File: src/rtl/router_ovch_credit_tracker.sv
// Output virtual-channel state and downstream credit tracking for one router
// output port. Each output VC goes IDLE -> ACTIVE -> DRAIN -> IDLE. New packets
// are given free VCs by a round-robin allocator. Credit counters are
// decremented by sent flits and incremented by credits returned from
// downstream. A VC goes back to IDLE only after every downstream buffer slot
// has been returned, so a reused VC always starts with a full credit count.
module router_ovch_credit_tracker #(
  parameter int unsigned NUM_VC    = 2,
  parameter int unsigned BUF_DEPTH = 4,
  localparam int unsigned CW       = $clog2(BUF_DEPTH + 1),
  localparam int unsigned VW       = (NUM_VC > 1) ? $clog2(NUM_VC) : 1
) (
  input  logic                 clk,
  input  logic                 reset,
  input  logic                 alloc_req,
  output logic                 alloc_gnt,
  output logic [NUM_VC-1:0]    alloc_vc,
  input  logic                 flit_valid,
  input  logic [VW-1:0]        flit_vc,
  input  logic                 flit_tail,
  input  logic                 credit_valid,
  input  logic [VW-1:0]        credit_vc,
  output logic [NUM_VC-1:0]    ovch_busy,
  output logic [NUM_VC-1:0]    ovch_credit_ok,
  output logic [NUM_VC*CW-1:0] credit_cnt,
  output logic                 err
);

  typedef enum logic [1:0] {
    ST_IDLE   = 2'd0,
    ST_ACTIVE = 2'd1,
    ST_DRAIN  = 2'd2
  } vc_state_e;

  logic [VW-1:0]     rr_q;
  logic [VW-1:0]     rr_d;
  logic [VW-1:0]     win;
  logic [VW-1:0]     cand;
  logic              gnt;
  logic [NUM_VC-1:0] gnt_vc;
  logic [NUM_VC-1:0] idle_vec;
  logic [NUM_VC-1:0] bad_vec;
  logic [NUM_VC-1:0] over_vec;
  logic              err_q;

  // Round-robin search for the first IDLE VC at or after the pointer.
  // Grants are masked while reset is held so nothing is reported to the
  // allocator during reset.
  always_comb begin
    gnt    = 1'b0;
    gnt_vc = '0;
    win    = '0;
    cand   = '0;
    for (int unsigned i = 0; i < NUM_VC; i++) begin
      cand = VW'((32'(rr_q) + i) % NUM_VC);
      if (alloc_req && reset && !gnt && idle_vec[cand]) begin
        gnt         = 1'b1;
        gnt_vc[cand] = 1'b1;
        win         = cand;
      end
    end
  end

  assign alloc_gnt = gnt;
  assign alloc_vc  = gnt_vc;

  // Next pointer is one past the winner, wrapping at NUM_VC (not a power of 2 in general).
  always_comb begin
    rr_d = rr_q;
    if (gnt) begin
      rr_d = (win == VW'(NUM_VC - 1)) ? '0 : win + VW'(1);
    end
  end

  // Round-robin pointer and sticky error flag.
  always_ff @(posedge clk or negedge reset) begin
    if (!reset) begin
      rr_q  <= '0;
      err_q <= 1'b0;
    end else begin
      rr_q  <= rr_d;
      err_q <= err_q | (|bad_vec) | (|over_vec);
    end
  end

  assign err = err_q;

  for (genvar v = 0; v < NUM_VC; v++) begin : g_vc
    vc_state_e     st_q;
    vc_state_e     st_d;
    logic [CW-1:0] cnt_q;
    logic [CW-1:0] cnt_d;
    logic          busy_q;
    logic          ok_q;
    logic          flit_hit;
    logic          cred_hit;
    logic          dec;
    logic [CW:0]   sum;

    assign flit_hit = flit_valid && (flit_vc == VW'(v));
    assign cred_hit = credit_valid && (credit_vc == VW'(v));

    // A flit is a protocol error unless the VC is ACTIVE with a credit available.
    assign bad_vec[v] = flit_hit && ((st_q != ST_ACTIVE) || (cnt_q == '0));

    // An empty counter never decrements. This blocks wrap on an illegal send.
    assign dec  = flit_hit && (cnt_q != '0);
    assign sum  = {1'b0, cnt_q} - (CW+1)'(dec) + (CW+1)'(cred_hit);

    // A credit beyond the buffer depth is flagged and saturated.
    assign over_vec[v] = sum > (CW+1)'(BUF_DEPTH);
    assign cnt_d       = over_vec[v] ? CW'(BUF_DEPTH) : sum[CW-1:0];

    assign idle_vec[v] = (st_q == ST_IDLE);

    // Per-VC state transitions. DRAIN releases on the post-edge count, so a
    // tail and a credit in the same cycle are counted before the drain check.
    always_comb begin
      st_d = st_q;
      case (st_q)
        ST_IDLE: begin
          if (gnt_vc[v]) st_d = ST_ACTIVE;
        end
        ST_ACTIVE: begin
          if (flit_hit && flit_tail) st_d = ST_DRAIN;
        end
        ST_DRAIN: begin
          if (cnt_d == CW'(BUF_DEPTH)) st_d = ST_IDLE;
        end
        default: st_d = ST_IDLE;
      endcase
    end

    // State, credit count and the registered flags derived from post-edge values.
    always_ff @(posedge clk or negedge reset) begin
      if (!reset) begin
        st_q   <= ST_IDLE;
        cnt_q  <= CW'(BUF_DEPTH);
        busy_q <= 1'b0;
        ok_q   <= 1'b0;
      end else begin
        st_q   <= st_d;
        cnt_q  <= cnt_d;
        busy_q <= (st_d != ST_IDLE);
        ok_q   <= (st_d == ST_ACTIVE) && (cnt_d != '0);
      end
    end

    assign ovch_busy[v]            = busy_q;
    assign ovch_credit_ok[v]       = ok_q;
    assign credit_cnt[v*CW +: CW]  = cnt_q;
  end

endmodule

File: config.mk
export PLATFORM = asap7
export DESIGN_NAME = router_ovch_credit_tracker
export DESIGN_NICKNAME = d
export VERILOG_FILES = /design/src/rtl/router_ovch_credit_tracker.sv
export SDC_FILE = /design/constraint.sdc
export NUM_CORES = 1
export LEC_CHECK = 0
export BUFFER_PORTS_ARGS = -buffer_cell BUFx2_ASAP7_75t_R
export CORE_MARGIN = 1
export CORE_UTILIZATION = 45
export CORNER = TC
export CTS_BUF_LIST = BUFx4_ASAP7_75t_R BUFx8_ASAP7_75t_R
export DETAILED_ROUTE_END_ITERATION = 12
export GPL_TIMING_DRIVEN = 0
export PLACE_DENSITY = 0.68
export SLEW_MARGIN = 20
export SYNTH_ARGS = -nofsm -noshare
export SYNTH_HDL_FRONTEND = slang
export SYNTH_SLANG_ARGS = --single-unit
File: constraint.sdc
# times in ps, capacitances in fF
create_clock -name clk -period 462 [get_ports clk]
set_input_delay 92.4 -clock clk [delete_from_list [all_inputs] [get_ports clk]]
set_output_delay 92.4 -clock clk [all_outputs]
set_load 3 [all_outputs]
# ---- After elaboration in Yosys (flattened, before gate mapping)
# Index checks and enable logic that the tools add are counted.
dict set report word_totals {
  ff_bits 16
  in_bits 8
}
dict set report op_classes {
  add_sub_neg 6
  order_cmp 6
  n_eq_ne 10
  mux 25
  bitwise_logic 5
  reduce_logical 33
}
# op n
set ops {}
lappend ops {{logical AND 1 bit} 18}
lappend ops {{2-to-1 mux 2 bit} 8}
lappend ops {{case mux 2 bit (3 select lines)} 2}
lappend ops {{nonzero test 3 bit} 4}
lappend ops {{2-to-1 mux 1 bit} 11}
lappend ops {{adder 4 x 1 -> 4 bit} 2}
lappend ops {{== test 2 x 1 -> 1 bit (second input constant)} 4}
lappend ops {{> comparator 4 x 3 -> 1 bit (second input constant)} 2}
lappend ops {{subtractor 3 x 1 -> 4 bit} 2}
lappend ops {{== test 3 bit (second input constant)} 2}
lappend ops {{zero test 3 bit} 2}
lappend ops {{2-to-1 mux 3 bit} 2}
lappend ops {{== test 2 bit (second input constant)} 2}
lappend ops {{zero test 2 bit} 2}
lappend ops {{less-than comparator 1 x 2 -> 1 bit (second input constant)} 2}
lappend ops {{inequality test 2 x 1 -> 1 bit (second input constant)} 2}
lappend ops {{nonzero test 2 bit} 2}
lappend ops {{OR reduction 2 bit} 2}
lappend ops {{adder 1 bit (second input constant)} 2}
lappend ops {{demux 1 bit (select 1 bit)} 2}
lappend ops {{>= comparator 1 bit (second input constant)} 2}
lappend ops {{logical OR 1 bit} 2}
lappend ops {{NOT 1 bit} 2}
lappend ops {{bitwise OR 1 bit} 2}
lappend ops {{2 further kinds} 2}

# ---- Longest topological paths before layout
# Gate-level depths: netlist of run 1.
dict set report depth {
  ltp_word 13
  depth_mapped 11
  depth_no_buf 10
}

# ---- Worst setup path before layout of run 1
# No wires, ideal clock.
dict set report synth_path {
  kind {input to register}
  startpoint {input port credit_vc}
  endpoint {register err_q, in the netlist err}
  setup_time_ps 8.7
  arrival_time_ps 353.2
  required_time_ps 453.3
  slack_ps 100.1
  stages 8
  n_path_buf 0
  path_cell_list {AND2x2 OA21x2 NOR2x1 OR2x2 FAx1 OR4x1 AO31x2 OR3x1}
}
dict set report synth_via {
  elab_chain_cells 6
  elab_cells_between_ends 9
  classes_between {add/sub: 2; order compare: 2; bitwise: 2; reduce/logical: 3}
}
# item line
set synth_rtl {}
lappend synth_rtl {{start: declaration} 22} ;# input logic [VW-1:0] credit_vc,
lappend synth_rtl {{NOT 1 bit} 101} ;# assign cred_hit = credit_valid && (credit_vc == VW'(v));
lappend synth_rtl {{logical AND 1 bit} 101}
lappend synth_rtl {{adder 4 x 1 -> 4 bit} 108} ;# assign sum = {1'b0, cnt_q} - (CW+1)'(dec) + (CW+1)'(cred_hit);
lappend synth_rtl {{> comparator 4 x 3 -> 1 bit} 111} ;# assign over_vec[v] = sum > (CW+1)'(BUF_DEPTH);
lappend synth_rtl {{OR reduction 2 bit *} 82} ;# err_q <= err_q | (|bad_vec) | (|over_vec);
lappend synth_rtl {{bitwise OR 1 bit *} 82}
lappend synth_rtl {{end signal: assignment} 82}
lappend synth_rtl {{end: declaration} 44} ;# logic err_q;
# Every way passes the cells marked *; elsewhere a longest branch is shown, timed or not.
# A chain may end at the register's enable or synchronous reset.

# ---- Worst setup path in the final report of run 1
dict set report layout_path {
  startpoint {register g_vc[1].cnt_q[2]}
  endpoint {register err_q, in the netlist err}
}
dict set report layout_via {
  elab_chain_cells 7
  elab_cells_between_ends 12
  classes_between {add/sub: 2; order compare: 1; bitwise: 2; reduce/logical: 7}
}
# item line
set layout_rtl {}
lappend layout_rtl {{start: declaration} 91} ;# logic [CW-1:0] cnt_q;
lappend layout_rtl {{start signal: assignment} 138} ;# cnt_q <= CW'(BUF_DEPTH);
lappend layout_rtl {{start signal: assignment} 143} ;# cnt_q <= cnt_d;
lappend layout_rtl {{nonzero test 3 bit} 107} ;# assign dec = flit_hit && (cnt_q != '0);
lappend layout_rtl {{logical AND 1 bit} 107}
lappend layout_rtl {{subtractor 3 x 1 -> 4 bit} 108}
lappend layout_rtl {{adder 4 x 1 -> 4 bit} 108}
lappend layout_rtl {{> comparator 4 x 3 -> 1 bit} 111}
lappend layout_rtl {{OR reduction 2 bit} 82}
lappend layout_rtl {{bitwise OR 1 bit *} 82}
# Marked as above.

==> out/results.tsv, run 1 <==
metric	value	unit
I/O pin total	22	
Period Utilization, post-route	81.09	%
Total Wirelength	266	um
worst-path fanout max	4	
core area	35.60	um^2
Final HPWL DP	227.8	um
Finished Cell Area	20.27	um^2
Die Y	8.021	um
endpoint class of the critical path	register	
required time of the critical path	508	ps
placed cell count	201	
die area	64.34	um^2
Synth cell types	28	
placed cell area	19.79	um^2
CTS Root Cell	BUFx4	
clock slew at reported path FFs	19	ps
initial drt markers	10	
CTS H-tree lvls	1	
Final WS setup	87.38	ps
#FFs+latches synth	16	
Post-CTS Setup Bufs	0	
Seq/Total Area, Yosys	37.18	%
post-layout util	56.92	%
Leakage	13.38	nW
CP max stage cell	DFFASRHQNx1	
Final ANT Viol Nets	0	
largest net degree at the start of global routing	19	
relative slew slack	63.82	%
clk buf depth	2	
layout cell share with drive strength beyond 1	36.65	%
Fin. Hold Viols	0	
cts repair resizes	0	
wire length per cell	1.298	um
max capacitance violation total	0	
Place WS	56.71	ps
status	complete, no violations	
Mapped Cells	121	
CP Class	reg -> reg	
# diodes	0	
drc violations	0	
CTS Buf Count	3	
Final Total Pwr	0.2743	mW
GPL Wtd Cong	0.4701	
unrepaired setup endpoints after global routing	false	
worst-margin pin slew	115.8	ps
critical path, cell by cell	AND3x4, OA21x2, NOR2x1, OR2x2, FAx1, OR4x1, AO31x2, OR3x1	
Fin Clk Skew	2.051	ps
non-filler instance count after layout	205	
drt first pass iters	2	
Vias	1100	
NumNets Final	172	
setup TNS	0	ps
Port Buffers	21	
Setup-failing EPs final	0	
Max Fclk	2669	MHz
CP startpoint kind	register	
WP data arrival	421	ps
hold_buf cts	0	
Via density	5.366	
Area growth, synth to finish	24.22	%
Crit path largest cell delay	78	ps
Max rail drop VDD	3.115	mV
Starting Density	45.82	%
final hold slack	48.32	ps
Total GRT Usage	5.600	%
Clk Latency, worst-skew pair	50	ps
vias in the first global route	1175	
CTS tree	built	
clock sinks	16	
post-route minimum period	374.6	ps
HP Class	in -> async	
Syn Area/Cell	0.1348	um^2
Synth Cell Area	16.32	um^2
Site Rows	22	
Synth Warn #	1	
die span in x	8.021	um
max-slew violations	0	
first-pass GRT wire length	465	um
GR Overflow Total	0	
P per Cell Area	13540	mW/mm^2
-- worst max-delay path, delay by kind of cell, from the launching register on --
kind	cells	cell delay, ps
flip-flops	1	78
AND/OR/NAND/NOR	5	166
AO/OA/AOI/OAI	2	54
adder cells (fa/ha/maj)	1	71
-- cells by family (layout without fill, tap and decap cells) --
group,after synthesis,count (layout),synth area share (%)
flops,16,16,37.18
fa+ha+maj,2,2,2.502
buf+inv,27,52,8.937
compound gates,19,19,14.57
simple gates,50,50,30.65
other cells,1,16,0.2681
xor+xnor,6,6,5.898
-- per-layer routing --
metal / up-vias / share of wire (%) / global-route usage (%) / routed length [um]
M3: 41 / 51 / 11.78 / 136
M5: 0 / 4.9 / 3.173 / 13
M6: 0 / 0 / 0 / 0
M1: 450 / - / - / -
M4: 14 / 6.4 / 1.385 / 17
M2: 595 / 37 / 11.01 / 98
M7: - / 0 / 0 / 0
-- worst paths after layout --
check	slack, ps	depth (start not counted)	startpoint	endpoint
max	87	8	g_vc[1].cnt_q[2]	err
min	48	1	reset	g_vc[0].ok_q
max reg2reg	87	8	g_vc[1].cnt_q[2]	err
min reg2reg	60	1	rr_q	rr_q
max in group asynchronous	369	1	reset	g_vc[1].cnt_q[2]
min in group clk	60	1	rr_q	rr_q
-- area by class of cell --
type                       instances  area, um^2
tie                               16      0.6998
clock buffer                       4      0.4811
inverter                          20      0.8748
sequential                        16       6.065
timing repair buffer              21       1.531
buffer                             7      0.5832
fill                             238       15.34
tap                               44       1.283
multi-input combinational         77       8.748
-- placed cells by master (no fill, tap or decap), types with 2 or more instances in the layout --
cell type and instances:
BUFx2 27, INVx1 20, DFFASRHQNx1 16, TIEHIx1 16
OR3x1 8, AND2x2 7, AND3x1 7, NOR2x1 7
XNOR2x2 5, NAND2x1 5, AND4x1 5, AO21x1 5
OAI21x1 4, OA21x2 4, OR2x2 4, BUFx4 3
OR4x1 2, AOI21x1 2, AO31x2 2, FAx1 2
-- state kept, by name, indices dropped and copies added (netlist names) --
signal / cells
err: 1
g_vc.busy_q: 2
g_vc.cnt_q: 6
g_vc.ok_q: 2
g_vc.st_q: 4
rr_q: 1
-- cell usage after synthesis --
library cell / instances / area share, %
AND3x1: 7 / 3.8
NOR3x2: 1 / 1.8
NAND2x2: 1 / 0.89
XNOR2x2: 5 / 4.9
AND4x1: 5 / 3.1
DFFASRHQNx1: 16 / 37
TIEHIx1: 1 / 0.27
XOR2x2: 1 / 0.98
NOR2x1: 7 / 3.8
OR2x2: 4 / 2.1
AOI21x1: 2 / 1.4
OR3x1: 8 / 4.3
OR4x1: 2 / 1.3
OA31x2: 1 / 1.3
NAND2x1: 5 / 2.7
NAND3x1: 1 / 0.98
AO21x1: 5 / 2.7
INVx1: 20 / 5.4
AND2x2: 7 / 3.8
AO221x1: 1 / 0.89
BUFx2: 6 / 2.7
OAI21x1: 4 / 2.9
OA21x2: 4 / 2.5
AO31x2: 2 / 2.9
AND3x4: 1 / 1.3
BUFx6f: 1 / 0.89
NOR3x1: 1 / 0.98
FAx1: 2 / 2.5
-- power breakdown --
group | leakage (nW) | switching [mW] | internal (mW)
combinational | 10.1 | 0.0847 | 0.0813
clock | 0.597 | 0.0131 | 0.0189
sequential | 2.69 | 0.0149 | 0.0614
Note: power is estimated with default switching activity, not from simulation.
==> run 2: changes to the inputs <==
- PLACE_DENSITY: 0.68 -> 0.7
- clock period: 462 -> 335 ps (I/O delays scaled with it)
==> out/results.tsv, run 2 (synthesized netlist as in run 1, its figures left out) <==
metric	value	unit
Final HPWL DP	225.7	um
vias in the first global route	1165	
largest net degree at the start of global routing	19	
Area growth, synth to finish	32.89	%
CTS tree	built	
combinational power share	64.8	%
P per Cell Area	19010	mW/mm^2
first-pass GRT wire length	490	um
launch point of the worst reg-to-reg path	g_vc[1].cnt_q[2]	
Die Y	8.021	um
final hold slack	21.92	ps
Place WS	-37.04	ps
Clk pwr share	10.7	%
NumNets Final	188	
clock slew at reported path FFs	20	ps
Period Utilization, post-route	100.8	%
Clk Latency, worst-skew pair	50	ps
critical path, cell by cell	AND3x4, OA21x2, NOR2x1, OR2x2, FAx1, XNOR2x2, XNOR2x2, AND4x1, OR3x1	
internal power	0.2492	mW
Vias	1241	
die area	64.34	um^2
initial drt markers	14	
non-filler instance count after layout	221	
Max Fclk	2960	MHz
status	complete, but fails checks	
Switch Pwr	0.1630	mW
Finished Cell Area	21.68	um^2
post-route minimum period	337.8	ps
commonest non-fill, non-tap cell in the layout	BUFx2	
placed cell area	19.79	um^2
drc violations	0	
endpoint class of the critical path	register	
Fin. Hold Viols	0	
Final ANT Viol Nets	0	
relative slew slack	75.24	%
fill count	209	
most flop-heavy register	g_vc.cnt_q	
Max rail drop VDD	4.836	mV
required time of the critical path	370	ps
WL M3	144	um
reg-to-reg slack, setup	-3	ps
reg2reg end	g_vc[1].busy_q	
Via density	5.615	
failing checks	setup timing	
drt first pass iters	2	
wire length per cell	1.299	um
Worst path most repeated cell	XNOR2x2	
M2 WL	105	um
WP data arrival	373	ps
Leakage	15.39	nW
Setup-failing EPs final	2	
most frequent cells in the layout	27 x BUFx2, 20 x INVx1, 17 x BUFx3	
post-layout util	60.89	%
die span in x	8.021	um
Total GRT Usage	5.822	%
CP max stage cell	DFFASRHQNx1	
max capacitance violation total	0	
GPL Wtd Cong	0.4839	
Final Total Pwr	0.4122	mW
# diodes	0	
Crit path largest cell delay	64	ps
M4 wire len	22	um
unrepaired setup endpoints after global routing	true	
Seq pwr share	24.5	%
CTS Root Cell	BUFx4	
CP Class	reg -> reg	
Final WS setup	-2.783	ps
CTS H-tree lvls	1	
Fin Clk Skew	2.647	ps
worst-margin pin slew	79.24	ps
setup TNS	-5.181	ps
max FFs per register	6	
layout cell share with drive strength beyond 1	43.50	%
Starting Density	45.82	%
worst-path fanout max	4	
sw frac	39.54	%
Site Rows	22	
Port Buffers	21	
I/O pin total	22	
clock sinks	16	
max-slew violations	0	
HP Class	in -> async	
Worst R2R Path Depth	9	
largest registers	g_vc.cnt_q (6), g_vc.st_q (4)	
clk buf depth	2	
CP startpoint kind	register	
GR Overflow Total	0	
placed cell count	201	
Total Wirelength	287	um
CTS Buf Count	3	
core area	35.60	um^2
[run 2: worst max path at each step]
stage / startpoint / end / slack [ps]
after floorplan: g_vc[1].cnt_q[0] / g_vc[1].ok_q / -9
after global placement: flit_valid / g_vc[0].cnt_q[1] / -35
after detailed placement: credit_vc / g_vc[1].ok_q / -37
after CTS: g_vc[1].cnt_q[0] / g_vc[1].st_q[1] / -13
after global routing: g_vc[1].cnt_q[2] / g_vc[1].busy_q / -13
final: g_vc[1].cnt_q[2] / g_vc[1].busy_q / -3
[run 2: layout make-up]
type                       instances  area (um^2)  area share, %
buffer                             6       0.4374          2.017
multi-input combinational         77        8.821          40.69
inverter                          20       0.8748          4.035
clock buffer                       4       0.4811          2.219
sequential                        16        6.065          27.98
timing repair buffer              38        3.018          13.92
tap                               44        1.283          5.918
tie                               16       0.6998          3.228
[run 2: per-layer routing]
| layer | up-vias | GRT usage, % | part of all wire, % |
|---|---|---|---|
| M7 | - | 0 | 0 |
| M6 | 0 | 0 | 0 |
| M5 | 0 | 2.974 | 4.9 |
| M4 | 14 | 1.385 | 7.7 |
| M3 | 43 | 11.93 | 50 |
| M2 | 701 | 12.15 | 37 |
| M1 | 483 | - | - |
[run 2: timing repair]
| action | in CTS | in global routing |
|---|---|---|
| setup buffers | 12 | 5 |
| resized for setup | 2 | 0 |
| pin swaps | 8 | 6 |
| endpoints found under the setup margin | 9 | 6 |
| hold buffers | 0 | 0 |
[run 2: power by group through the flow]
stage                     sequential, mW  combinational [mW]  clock [mW]
after floorplan                    0.104               0.193           0
after global placement             0.106               0.227           0
after detailed placement           0.107               0.230           0
after CTS                          0.101               0.262      0.0449
after global routing               0.103               0.281      0.0462
final                              0.101               0.267      0.0440
[run 2: critical path: cells and delay by family, from the launching register on]
kind / cells / cell delay, ps
flops: 1 / 64
compound gates: 1 / 26
fa+ha+maj: 1 / 24
simple gates: 5 / 131
xor+xnor: 2 / 77
